==> config.mk <==
export PLATFORM = ihp-sg13g2
export DESIGN_NAME = hamming74_byte_assembler
export DESIGN_NICKNAME = d
export VERILOG_FILES = /design/src/rtl/hamming74_byte_assembler.sv
export SDC_FILE = /design/constraint.sdc
export NUM_CORES = 1
export LEC_CHECK = 0
export BUFFER_PORTS_ARGS = -buffer_cell sg13g2_buf_2
export CORE_MARGIN = 35
export CORE_UTILIZATION = 55
export DETAILED_ROUTE_END_ITERATION = 10
export PLACE_DENSITY = 0.92
export SYNTH_ARGS = -nofsm -noshare
export SYNTH_HDL_FRONTEND = slang
export SYNTH_SLANG_ARGS = --single-unit
==> constraint.sdc <==
create_clock -name clk -period 1.45 [get_ports clk]
set_input_delay 0.0725 -clock clk [delete_from_list [all_inputs] [get_ports clk]]
set_output_delay 0.0725 -clock clk [all_outputs]
set_load 0.02 [all_outputs]
==> src/rtl/hamming74_byte_assembler.sv <==
// Pairs Hamming(7,4) decoded nibbles into bytes (low nibble first) with per-byte error status
// and saturating link-health counters. Optional macro: HAMMING_DROP_UNCORR_EN drops uncorrectable bytes.
module hamming74_byte_assembler #(
  parameter int CNT_W = 16
) (
  input  logic             clk,
  input  logic             rst_n,
  input  logic             in_valid,
  output logic             in_ready,
  input  logic             in_sof,
  input  logic [3:0]       in_nibble,
  input  logic             in_1bit_error,
  input  logic             in_2bit_error,
  input  logic             in_parity_error,
  output logic             out_valid,
  input  logic             out_ready,
  output logic [7:0]       out_byte,
  output logic             out_corrected,
  output logic             out_uncorrectable,
  input  logic             clr_counts,
  output logic [CNT_W-1:0] cnt_corrected,
  output logic [CNT_W-1:0] cnt_uncorrectable,
  output logic [CNT_W-1:0] cnt_bytes
);

  typedef enum logic {LO, HI} state_t;

  state_t state_q, state_d;

  logic [3:0]       lowNibble_q, lowNibble_d;
  logic             accCorr_q, accCorr_d;
  logic             accUnc_q, accUnc_d;
  logic             outValid_q, outValid_d;
  logic [7:0]       outByte_q, outByte_d;
  logic             outCorr_q, outCorr_d;
  logic [CNT_W-1:0] cntCorr_q, cntCorr_d;
  logic [CNT_W-1:0] cntUnc_q, cntUnc_d;
  logic [CNT_W-1:0] cntBytes_q, cntBytes_d;

  logic accept;
  logic captureLow;
  logic completeByte;
  logic loadByte;
  logic drain;
  logic nibCorr;
  logic byteCorr;
  logic byteUnc;

  function automatic logic [CNT_W-1:0] satInc(input logic [CNT_W-1:0] v,
                                              input logic inc, input logic clr);
    if (clr)
      return '0;
    else if (inc && (v != {CNT_W{1'b1}}))
      return v + 1'b1;
    else
      return v;
  endfunction

  always_ff @(posedge clk or negedge rst_n) begin
    if (!rst_n)
      state_q <= LO;
    else
      state_q <= state_d;
  end

  // A start-of-frame nibble in HI restarts the byte, so it keeps the FSM in HI.
  always_comb begin
    state_d = state_q;
    case (state_q)
      LO: if (accept) state_d = HI;
      HI: if (accept && !in_sof) state_d = LO;
      default: state_d = LO;
    endcase
  end

  always_comb begin
    in_ready     = (state_q == LO) | ~outValid_q | out_ready;
    accept       = in_valid & in_ready;
    captureLow   = accept & ((state_q == LO) | in_sof);
    completeByte = accept & (state_q == HI) & ~in_sof;
    drain        = outValid_q & out_ready;
    nibCorr      = in_1bit_error | in_parity_error;
    byteCorr     = accCorr_q | nibCorr;
    byteUnc      = accUnc_q | in_2bit_error;
`ifdef HAMMING_DROP_UNCORR_EN
    loadByte     = completeByte & ~byteUnc;
`else
    loadByte     = completeByte;
`endif
  end

  always_comb begin
    lowNibble_d = lowNibble_q;
    accCorr_d   = accCorr_q;
    accUnc_d    = accUnc_q;
    if (captureLow) begin
      lowNibble_d = in_nibble;
      accCorr_d   = nibCorr;
      accUnc_d    = in_2bit_error;
    end
  end

  // Loading wins over draining so a same-cycle handoff keeps out_valid high with no bubble.
  always_comb begin
    outValid_d = outValid_q;
    outByte_d  = outByte_q;
    outCorr_d  = outCorr_q;
    if (loadByte) begin
      outValid_d = 1'b1;
      outByte_d  = {in_nibble, lowNibble_q};
      outCorr_d  = byteCorr;
    end else if (drain) begin
      outValid_d = 1'b0;
    end
  end

  always_comb begin
    cntCorr_d  = satInc(cntCorr_q, accept & nibCorr, clr_counts);
    cntUnc_d   = satInc(cntUnc_q, accept & in_2bit_error, clr_counts);
    cntBytes_d = satInc(cntBytes_q, drain, clr_counts);
  end

  always_ff @(posedge clk or negedge rst_n) begin
    if (!rst_n) begin
      lowNibble_q <= '0;
      accCorr_q   <= 1'b0;
      accUnc_q    <= 1'b0;
      outValid_q  <= 1'b0;
      outByte_q   <= '0;
      outCorr_q   <= 1'b0;
      cntCorr_q   <= '0;
      cntUnc_q    <= '0;
      cntBytes_q  <= '0;
    end else begin
      lowNibble_q <= lowNibble_d;
      accCorr_q   <= accCorr_d;
      accUnc_q    <= accUnc_d;
      outValid_q  <= outValid_d;
      outByte_q   <= outByte_d;
      outCorr_q   <= outCorr_d;
      cntCorr_q   <= cntCorr_d;
      cntUnc_q    <= cntUnc_d;
      cntBytes_q  <= cntBytes_d;
    end
  end

`ifdef HAMMING_DROP_UNCORR_EN
  assign out_uncorrectable = 1'b0;
`else
  logic outUnc_q, outUnc_d;

  always_comb begin
    outUnc_d = outUnc_q;
    if (loadByte)
      outUnc_d = byteUnc;
  end

  always_ff @(posedge clk or negedge rst_n) begin
    if (!rst_n)
      outUnc_q <= 1'b0;
    else
      outUnc_q <= outUnc_d;
  end

  assign out_uncorrectable = outUnc_q;
`endif

  assign out_valid         = outValid_q;
  assign out_byte          = outByte_q;
  assign out_corrected     = outCorr_q;
  assign cnt_corrected     = cntCorr_q;
  assign cnt_uncorrectable = cntUnc_q;
  assign cnt_bytes         = cntBytes_q;

endmodule

; After elaboration in Yosys (flattened, before gate mapping)
; Cells that the tools add are included.
[classes]
n_eq_ne = 3
bitwise_logic = 16
muxes = 11
addsub = 3
n_reduce_logical = 9
[op_table]
columns = cell, count
row1 = two-way mux 16 bit, 6
row2 = "adder 16 x 1 -> 16 bit, second input constant", 3
row3 = "inequality test 16 bit, second input constant", 3
row4 = nonzero test 2 bit, 4
row5 = bitwise AND 1 bit, 7
row6 = OR 1 bit, 6
row7 = logical AND 1 bit, 4
row8 = two-way mux 1 bit, 4
row9 = inverter 1 bit, 3
row10 = case mux 1 bit (2 select lines), 1
row11 = logical NOT 1 bit, 1
[word_totals]
ff_bits = 66
elab_cells = 53
in_bits = 13
output_inout_bits = 60

; Longest topological paths before layout
; Gate-level depths: netlist of run 1.
[depth]
word_depth = 8
depth_mapped = 7
ltp_nobuf = 5

; Least setup slack after synthesis of run 1
; Ideal clock, no wire load.
[synth_timing]
path_type = reg-to-reg
startpoint = register cntBytes_q[0] (netlist: cnt_bytes[0])
endpoint = register cntBytes_q[12] (netlist: cnt_bytes[12])
slack_ps = 238
t_required_ps = 1328
t_arrival_ps = 1090
path_buffers = 0
synth_period_minus_slack_ps = 1212
path_stages_with_launch = 6
setup_ps = 122
path_cell_list = dfrbpq_1 -> and4_1 -> nand2_2 -> nor4_2 -> and3_1 -> mux2_1
[synth_between]
elab_chain_len = 3
word_cells_on_any_way = 6
classes_between = 1 x add/sub / 1 x eq/ne / 2 x mux / 2 x reduce/logical
[synth_lines]
columns = element, line_no
row1 = start: declaration, 38  ; logic [CNT_W-1:0] cntBytes_q, cntBytes_d;
row2 = start signal: assignment, 143  ; cntBytes_q <= cntBytes_d;
row3 = adder 16 x 1 -> 16 bit or inequality test 16 bit (tied branches), "54, 53"
row4 = two-way mux 16 bit or logical AND 1 bit (tied branches), 53  ; else if (inc && (v != {CNT_W{1'b1}}))
row5 = two-way mux 16 bit or nonzero test 2 bit (tied branches), -
; Several ways; a longest one is shown, not always the timed one. The select of a mux whose other input is x is not followed.
; A chain may end at the register's enable or synchronous reset.

; Worst setup path after layout of run 1
[layout_timing]
startpoint = register outValid_q (netlist: out_valid)
endpoint = register outByte_q[3] (netlist: out_byte[3])
[layout_between]
elab_chain_len = 6
[layout_lines]
columns = element, line_no
row1 = start: declaration, 33  ; logic outValid_q, outValid_d;
row2 = start signal: assignment, 138  ; outValid_q <= outValid_d;
row3 = inverter 1 bit, 77  ; in_ready = (state_q == LO) | ~outValid_q | out_ready;
row4 = OR 1 bit (2 in a row), 77
row5 = bitwise AND 1 bit, 78  ; accept = in_valid & in_ready;
row6 = bitwise AND 1 bit (2 in a row), 80  ; completeByte = accept & (state_q == HI) & ~in_sof;
row7 = end signal: assignment, 139  ; outByte_q <= outByte_d;
row8 = end: declaration, 34  ; logic [7:0] outByte_q, outByte_d;
; Every way passes these cells.

==> results of run 1 <==
## Yosys cell counts (all sizes together), types with 2 or more instances
cell	n	area, sq um
nor3	24	225.0
a221oi	2	29.03
xnor2	17	246.8
buf	12	112.5
inv	17	92.53
mux2	18	326.6
nor2b	9	85.28
nor2	41	301.2
o21ai	9	81.65
nand4	11	119.8
nand3b	2	25.40
nand2b	2	18.14
and3	6	76.20
nand2	17	127.0
a21oi	18	163.3
and2	7	63.50
or2	3	27.22
and4	6	87.09
nor4	13	163.3
dfrbpq	66	3233
xor2	5	72.58
nand3	18	163.3
## sequential cells by signal, summed over array words and instances (netlist names)
name,cells
state_q,1
out_valid,1
out_uncorrectable,1
cnt_bytes,16
out_corrected,1
accCorr_q,1
cnt_uncorrectable,16
lowNibble_q,4
cnt_corrected,16
accUnc_q,1
out_byte,8
## metrics by stage
stage          hold slack [ns]  util (%)  instance area, sq um  instances  total power, mW
2_1_floorplan           0.1463         -                  5891        327            2.888
3_5_place_dp            0.2342     65.31                  6624        411            3.069
4_1_cts                0.07851     71.22                  7223        450            4.466
5_1_grt                0.08120     71.36                  7238        452            4.578
3_3_place_gp            0.2250     65.31                  6624        411            3.050
6_report               0.09313     71.36                  7238        452            4.443
## critical path: cells and delay by family (launching register included)
family                 cells  cell delay, ns
AND/OR/NAND/NOR            2            0.63
flip-flops                 1            0.21
buffers and inverters      1            0.20
multiplexers               1            0.14
## placed cells by master (no fill, tap or decap), drive strengths merged, types with 8 or more instances in the layout
master       synthesis  final
nand2               17     17
nor2b                9      9
buf                 12    115
nor3                24     24
xnor2               17     17
nor4                13     13
a21oi               18     18
o21ai                9      9
mux2                18     18
nor2                41     41
dfrbpq              66     66
inv                 17     31
dlygate4sd3          0      8
nand3               18     18
nand4               11     11
## power groups by stage
stage	clock, mW	combinational, mW	sequential [mW]
5_1_grt	1.49	0.393	2.70
4_1_cts	1.41	0.370	2.69
6_report	1.39	0.362	2.69
3_3_place_gp	0	0.344	2.71
2_1_floorplan	0	0.128	2.76
3_5_place_dp	0	0.355	2.71
## per-layer routing
layer / GRT usage [%] / vias up / share of wire [%]
Metal1: - / 1440 / -
Metal2: 14.63 / 1242 / 55
Metal3: 8.347 / 70 / 42
Metal4: 0 / 0 / 2.9
Metal5: 0 / - / 0
## cell families (layout without fill, tap and decap cells)
| logic type | Yosys count | in the layout | synth area share, % |
|---|---|---|---|
| AND/OR/NAND/NOR | 161 | 161 | 25.62 |
| flip-flops | 66 | 66 | 54.88 |
| AO/OA/AOI/OAI | 31 | 31 | 5.050 |
| buffers and inverters | 29 | 154 | 3.480 |
| XOR/XNOR | 22 | 22 | 5.420 |
| multiplexers | 18 | 18 | 5.544 |
## repair_timing
action	in CTS	in global routing
endpoints found under the setup margin	0	2
endpoints found under the hold margin	15	0
setup buffers	0	2
hold buffers	8	0
## cell type report
cell class                      count  area share (%)
Clock buffer                       17           5.415
Clock inverter                     14           1.053
Inverter                           17           1.279
Multi-Input combinational cell    232           33.89
Sequential cell                    66           44.67
Timing Repair Buffer              106           13.69
## how the worst max path moves through the flow
stage	start	end	slack [ns]	depth (start not counted)
floorplan	cnt_bytes[0]	cnt_bytes[12]	0.24	5
global placement	out_valid	out_uncorrectable	0.19	5
detailed placement	out_valid	out_byte[3]	0.14	4
CTS	out_valid	out_byte[3]	0.13	4
global route	out_valid	out_byte[0]	0.04	4
finish	out_valid	out_byte[3]	0.15	4
==> results.ini, run 1 <==
[sta]
hold_viol=0
slew_viol_final=0
tns_ns=0
setup_violations=0
tightest_slew_ns=0.4835
skew_ns=0.005476
slew_headroom_pct=80.72
drv_fanout=1
fin_ws_ns=0.1464
fin_crit_sh_pct=89.90
fmax_mhz=767.1
post-route-min-period_ns=1.304
rsz0062_at_grt=no

[power_and_ir_drop]
seqPwrFrac_pct=60.5
internal_power_mw=3.655
switching_share_pct=17.73
p_clk_share_pct=31.4
power_switching_uw=788.0
leakage_nw=224.0
power_frac_comb_pct=8.2
vdd_drop_max_mv=6.139
p_per_area_nw_per_um2=613.9

[critical_path]
rr_endpoint=out_byte[3]
cp_max_fo=8
path_cells=nand3b_1 > nand4_1 > buf_8 > mux2_1
r2r_cells=4
r2r-start=out_valid
worst-r2r-setup-slack_ns=0.15
cp-start-kind=register
max_stage_delay_ns=0.47
arrival_ns=1.51
cpMaxStageDelayCell=nand4_1
crit_required_ns=1.66
cp-end-kind=register
crit_type=reg2reg

[finish]
multi_input_area_sq_um=2453
regArea_sq_um=3233
nNetsFinal=453
insertedDiodeCount=0
drive_above_1_share_pct=21.46
n_fill_cell=472
area_growth_pct=22.85

[drt]
metal4_length_microns=358
firstDrtPassIters=4
wire_per_inst_microns=27.60
wl_metal3_mm=5.213
drc=0
vias=2752
drt_iter0_markers=161
wl_metal2_mm=6.902
vias_per_cell=6.088
antenna_left=0
finalWirelength_mm=12.47

[logic_synthesis]
yosysUniqueCellTypes=34
synth_flop_cell=dfrbpq_1
ys_seq_elements=66
yosysWarnings=1
synth_cells=327
syn-mean-instance-area_sq_um=18.02
synth_seq_area_share_pct=54.88
synth.cell_area_sq_um=5891
synth_nets=340

[die]
tap_cells=0
start_util_pct=58.09
fp.dieArea_sq_um=30100
die_h_microns=173.5
core_sq_um=10140
die-width_microns=173.5
top_level_ports=73
row_count=26

[worst_hold_path]
min_from=in_parity_error
min_to=accCorr_q
hold_class=in2reg
whs_path_depth=3

[run]
drv_cap=0

[clock_network]
cts_tree=done
numCtsBuffers=17
root_buffer=buf_4
insertion_delay_ns=0.33
clock_path_buffers=2
clock-sinks=66
cts_resized=0
clk_pin_slew_ns=0.03
htree_levels=4

[status]
outcome=finished, violations left
violations=max-fanout violations

[placement]
port_buffers=72
place.gp.congestion=0.5209
post-place-ws_ns=0.1385
dp_hpwl_mm=9.915

[grt]
grt_max_degree=17
antenna_found_initial=0
grt_util_all_layers_pct=5.579
grt-ovfl-total=0
grt_pass1_vias=2763
grt_pass1_wl_mm=19.21

Power figures use the tool's default switching activity.
==> inputs of run 2 (changes only) <==
- ABC_AREA: unset -> 0
- CORE_UTILIZATION: 55 -> 34
- CTS_BUF_LIST: unset -> sg13g2_buf_2
- PLACE_DENSITY: 0.92 -> 0.64
==> results.ini, run 2 (synthesized netlist as in run 1, its figures left out) <==
[clock_network]
numCtsBuffers=17  ; unchanged
htree_levels=4  ; unchanged
cts_hold_buffers=9  ; was 8
cts_resized=0  ; unchanged
cts_tree=done  ; unchanged
insertion_delay_ns=0.32  ; was 0.33 ns
clock-sinks=66  ; unchanged
clk_pin_slew_ns=0.06  ; was 0.03 ns
clock_path_buffers=2  ; unchanged
cts_setup_buffers=0  ; unchanged
root_buffer=buf_2  ; was buf_4

[critical_path]
startpoint=cnt_uncorrectable[7]  ; was out_valid
cp-start-kind=register  ; unchanged
worst-r2r-setup-slack_ns=0.21  ; was 0.15 ns
max_stage_delay_ns=0.26  ; was 0.47 ns
crit_cells=5  ; was 4
cp-endpoint=cnt_uncorrectable[13]  ; was out_byte[3]
cp-end-kind=register  ; unchanged
r2r-start=cnt_uncorrectable[7]  ; was out_valid
crit_type=reg2reg  ; unchanged
crit_required_ns=1.64  ; was 1.66 ns
path_delay_family=simple AND/OR/NAND/NOR gates  ; unchanged
cpMaxStageDelayCell=nand4_1  ; unchanged
arrival_ns=1.43  ; was 1.51 ns
r2r_cells=5  ; was 4
crit_buf_inv=0  ; was 1
rr_endpoint=cnt_uncorrectable[13]  ; was out_byte[3]
cp_max_fo=6  ; was 8
path_cells=nand4_1 > nor3_2 > and2_1 > nand3_1 > a221oi_1  ; was nand3b_1 > nand4_1 > buf_8 > mux2_1

[die]
die-width_microns=201.6  ; was 173.5 microns
die_h_microns=201.6  ; was 173.5 microns
tap_cells=0  ; unchanged
row_count=34  ; was 26
top_level_ports=73  ; unchanged
start_util_pct=34.85  ; was 58.09%
core_sq_um=16900  ; was 10140 sq um
fp.dieArea_sq_um=40660  ; was 30100 sq um

[grt]
grt_pass1_wl_mm=19.98  ; was 19.21 mm
grt-busiest-layer=Metal2  ; unchanged
grt_util_all_layers_pct=4.329  ; was 5.579%
grt_pass1_vias=2806  ; was 2763
grt_use_metal2_pct=10.35  ; was 14.63%
grtUsagemetal4_pct=0  ; unchanged
antenna_found_initial=0  ; unchanged
grt_use_metal3_pct=7.272  ; was 8.347%
grt_max_degree=17  ; unchanged
grt-ovfl-total=0  ; unchanged

[sta]
slew_headroom_pct=80.32  ; was 80.72%
fmax_mhz=805.5  ; was 767.1 MHz
tns_ns=0  ; unchanged
rsz0062_at_grt=no  ; unchanged
tightest_slew_ns=0.4934  ; was 0.4835 ns
setup_violations=0  ; unchanged
drv_fanout=1  ; unchanged
hold_viol=0  ; unchanged
fin_crit_sh_pct=85.62  ; was 89.90%
skew_ns=0.006699  ; was 0.005476 ns
slew_viol_final=0  ; unchanged
post-route-min-period_ns=1.242  ; was 1.304 ns

[placement]
place.gp.congestion=0.5250  ; was 0.5209
port_buffers=72  ; unchanged
dp_hpwl_mm=10.33  ; was 9.915 mm
place_area_sq_um=6666  ; was 6624 sq um

[drt]
wire_per_inst_microns=28.46  ; was 27.60 microns
drt_iter0_markers=94  ; was 161
vias_per_cell=5.853  ; was 6.088
vias=2669  ; was 2752
finalWirelength_mm=12.98  ; was 12.47 mm
drc=0  ; unchanged
firstDrtPassIters=4  ; unchanged
antenna_left=0  ; unchanged

[run]
drv_cap=0  ; unchanged

[status]
outcome=finished, violations left  ; unchanged
violations=max-fanout violations  ; unchanged

[worst_hold_path]
hold_class=in2reg  ; unchanged

[power_and_ir_drop]
p_per_area_nw_per_um2=529.7  ; was 613.9 nW/um^2
seqPwrFrac_pct=71.4  ; was 60.5%
switching_share_pct=18.60  ; was 17.73%
power_switching_uw=694.0  ; was 788.0 uW
leakage_nw=641.8  ; was 224.0 nW
vdd_drop_max_mv=3.946  ; was 6.139 mV
power_frac_comb_pct=9.8  ; was 8.2%
internal_power_mw=3.036  ; was 3.655 mW
p_clk_share_pct=18.8  ; was 31.4%

[finish]
final_common_cell=buf_2  ; unchanged
fin_area_sq_um=7044  ; was 7238 sq um
regArea_sq_um=3233  ; unchanged
insertedDiodeCount=0  ; unchanged
multi_input_area_sq_um=2453  ; unchanged
drive_above_1_share_pct=21.27  ; was 21.46%
area_growth_pct=19.56  ; was 22.85%
final_cell_mix=89 x buf_2, 66 x dfrbpq_1, 40 x nor2_1  ; was 73 x buf_2, 66 x dfrbpq_1, 40 x nor2_1
n_fill_cell=1063  ; was 472
nNetsFinal=457  ; was 453

-- run 2: cell count changes in the layout (fill, tap and decap cells not counted) --
cell	delta
buf_2	+16
buf_8	-16
buf_1	+3
dlygate4sd3_1	+1
-- run 2: worst min-delay path by stage --
stage | endpoint | slack, ns | cells past startpoint | startpoint
after detailed placement | out_valid | 0.24 | 2 | out_ready
after CTS | accCorr_q | 0.08 | 3 | in_parity_error
after global routing | accCorr_q | 0.05 | 3 | in_parity_error
after global placement | out_valid | 0.23 | 2 | out_ready
final | accCorr_q | 0.10 | 3 | in_parity_error
after floorplan | out_valid | 0.15 | 1 | out_ready
-- run 2: cell type report --
| type | instances | area share [%] |
|---|---|---|
| multi-input combinational | 232 | 34.83 |
| sequential | 66 | 45.90 |
| timing repair buffer | 110 | 14.68 |
| clock buffer | 17 | 2.190 |
| inverter | 17 | 1.314 |
| clock inverter | 14 | 1.082 |
-- run 2: per-stage QoR --
stage | hold slack, ns | util, % | setup slack (ns) | cells | power (mW)
after floorplan | 0.1463 | - | 0.2384 | 327 | 2.888
after global routing | 0.04920 | 41.67 | 0.07510 | 456 | 3.888
after CTS | 0.08136 | 41.67 | 0.1891 | 456 | 3.769
after global placement | 0.2339 | 39.44 | 0.2410 | 416 | 3.060
after detailed placement | 0.2401 | 39.44 | 0.2058 | 416 | 3.067
final | 0.1035 | 41.67 | 0.2085 | 456 | 3.731
-- run 2: layer usage --
metal | wire length [microns] | share of wire (%)
Metal3 | 5969 | 46
Metal5 | 0 | 0
Metal2 | 6907 | 53
Metal4 | 101 | 0.78
-- run 2: power by group through the flow --
stage	sequential, mW	combinational [mW]	clock [mW]
6_report	2.66	0.364	0.703
5_1_grt	2.67	0.399	0.821
4_1_cts	2.66	0.375	0.730
3_5_place_dp	2.71	0.356	0
3_3_place_gp	2.70	0.355	0
2_1_floorplan	2.76	0.128	0
-- run 2: worst register-to-register path, stage by stage, from the launching register on --
cell      delay, ns
dfrbpq_1       0.25
nand4_1        0.26
nor3_2         0.21
and2_1         0.16
nand3_1        0.09
a221oi_1       0.15
==> inputs of run 3 (changes only) <==
- CORE_ASPECT_RATIO: unset -> 1.2
==> results.ini, run 3 (synthesized netlist as in run 1, its figures left out) <==
[sta]
hold_viol=0  ; unchanged
slew_viol_final=0  ; unchanged
rsz0062_at_grt=no  ; unchanged
fin_crit_sh_pct=90.16  ; was 85.62%
post-route-min-period_ns=1.307  ; was 1.242 ns
drv_fanout=1  ; unchanged
tns_ns=0  ; unchanged
slew_headroom_pct=86.09  ; was 80.32%
fmax_mhz=764.9  ; was 805.5 MHz
skew_ns=0.01016  ; was 0.006699 ns
setup_violations=0  ; unchanged
tightest_slew_ns=0.3487  ; was 0.4934 ns

[die]
die_h_microns=214.2  ; was 201.6 microns
row_count=37  ; was 34
fp.dieArea_sq_um=40730  ; was 40660 sq um
core_sq_um=16780  ; was 16900 sq um
top_level_ports=73  ; unchanged
die-width_microns=190.2  ; was 201.6 microns
start_util_pct=35.10  ; was 34.85%
tap_cells=0  ; unchanged

[clock_network]
cts_setup_buffers=0  ; unchanged
insertion_delay_ns=0.34  ; was 0.32 ns
clock_path_buffers=2  ; unchanged
clock-sinks=66  ; unchanged
clk_pin_slew_ns=0.07  ; was 0.06 ns
numCtsBuffers=17  ; unchanged
htree_levels=4  ; unchanged
root_buffer=buf_2  ; unchanged
cts_tree=done  ; unchanged

[drt]
drc=0  ; unchanged
wire_per_inst_microns=28.10  ; was 28.46 microns
metal4_length_microns=251  ; was 101 microns
drt_iter0_markers=111  ; was 94
antenna_left=0  ; unchanged
finalWirelength_mm=12.78  ; was 12.98 mm
vias=2695  ; was 2669
wl_metal2_mm=6.641  ; was 6.907 mm
vias_per_cell=5.923  ; was 5.853
wl_metal3_mm=5.891  ; was 5.969 mm
firstDrtPassIters=4  ; unchanged

[critical_path]
crit_type=reg2reg  ; unchanged
cp_max_fo=7  ; was 6
rr_endpoint=cnt_uncorrectable[10]  ; was cnt_uncorrectable[13]
arrival_ns=1.53  ; was 1.43 ns
cp-start-kind=register  ; unchanged
worst-r2r-setup-slack_ns=0.14  ; was 0.21 ns
cp-end-kind=register  ; unchanged
r2r-start=cnt_uncorrectable[0]  ; was cnt_uncorrectable[7]
max_stage_delay_ns=0.26  ; about the same
path_delay_family=simple AND/OR/NAND/NOR gates  ; unchanged
r2r_cells=6  ; was 5
crit_required_ns=1.68  ; was 1.64 ns
path_cells=nand4_1 > nand3b_1 > buf_1 > nor4_1 > xnor2_1 > nor2_1  ; was nand4_1 > nor3_2 > and2_1 > nand3_1 > a221oi_1
cpMaxStageDelayCell=dfrbpq_1  ; was nand4_1
crit_buf_inv=1  ; was 0

[worst_hold_path]
min_to=out_corrected  ; was accCorr_q
hold_class=in2reg  ; unchanged
min_from=in_parity_error  ; unchanged
whs_path_depth=4  ; was 3

[placement]
place.gp.congestion=0.5035  ; was 0.5250
dp_hpwl_mm=10.18  ; was 10.33 mm
port_buffers=72  ; unchanged

[finish]
multi_input_area_sq_um=2453  ; unchanged
area_growth_pct=19.09  ; was 19.56%
regArea_sq_um=3233  ; unchanged
drive_above_1_share_pct=21.32  ; was 21.27%
final_cell_mix=91 x buf_2, 66 x dfrbpq_1, 40 x nor2_1  ; was 89 x buf_2, 66 x dfrbpq_1, 40 x nor2_1
n_fill_cell=1046  ; was 1063
final_common_cell=buf_2  ; unchanged
insertedDiodeCount=0  ; unchanged
nNetsFinal=456  ; was 457

[grt]
grt_pass1_wl_mm=19.32  ; was 19.98 mm
antenna_found_initial=0  ; unchanged
grt_pass1_vias=2756  ; was 2806
grt_max_degree=17  ; unchanged
grt_util_all_layers_pct=4.306  ; was 4.329%
grt-ovfl-total=0  ; unchanged

[power_and_ir_drop]
leakage_nw=636.4  ; was 641.8 nW
finalPower_mw=3.727  ; was 3.731 mW
p_per_area_nw_per_um2=531.2  ; was 529.7 nW/um^2
vdd_drop_max_mv=4.432  ; was 3.946 mV

[status]
violations=max-fanout violations  ; unchanged
outcome=finished, violations left  ; unchanged

[run]
drv_cap=0  ; unchanged

## run 3: worst max path at each step
stage	slack, ns	endpoint	from	depth (start not counted)
2_1_floorplan	0.24	cnt_bytes[12]	cnt_bytes[0]	5
5_1_grt	0.03	cnt_uncorrectable[10]	cnt_uncorrectable[0]	6
3_5_place_dp	0.21	cnt_uncorrectable[14]	cnt_uncorrectable[0]	5
3_3_place_gp	0.22	out_byte[5]	out_valid	4
4_1_cts	0.14	cnt_uncorrectable[10]	cnt_uncorrectable[0]	6
6_report	0.14	cnt_uncorrectable[10]	cnt_uncorrectable[0]	6
## run 3: final cells by class
type                            instances  share of cell area [%]
Sequential cell                        66                   46.08
Multi-Input combinational cell        232                   34.96
Timing Repair Buffer                  109                   14.35
Clock buffer                           17                   2.198
Inverter                               17                   1.319
Clock inverter                         14                   1.086
## run 3: where the power goes
group	internal (mW)	total, mW	switching [mW]
registers	2.61	2.66	0.0501
logic	0.162	0.361	0.199
clock network	0.257	0.702	0.445
total	3.03	3.73	0.694
## run 3: repair_timing
item / in CTS / in global routing
endpoints found under the hold margin: 16 / 0
gates resized for setup: 0 / 0
setup endpoints to repair: 0 / 0
hold buffers: 9 / 0
## run 3: per-layer routing
layer | GRT usage, % | vias to the layer above | part of all wire, %
Metal3 | 7.121 | 36 | 46
Metal2 | 10.29 | 1215 | 52
Metal4 | 0.1617 | 0 | 2.0
Metal5 | 0 | - | 0
Metal1 | - | 1444 | -
## run 3: tightest hold or removal path, stage by stage
cell     delay [ns]
buf_2          0.05
or2_1          0.11
nor2_1         0.05
o21ai_1        0.07
## run 3: metrics by stage
stage / hold WS [ns] / instance area (sq um) / utilization, % / std cells / worst slack (ns)
finish: 0.07324 / 7016 / 41.81 / 455 / 0.1427
CTS: 0.05899 / 7016 / 41.81 / 455 / 0.1407
floorplan: 0.1463 / 5891 / - / 327 / 0.2384
global route: 0.04162 / 7016 / 41.81 / 455 / 0.02546
global placement: 0.2272 / 6639 / 39.56 / 415 / 0.2167
detailed placement: 0.2266 / 6639 / 39.56 / 415 / 0.2078
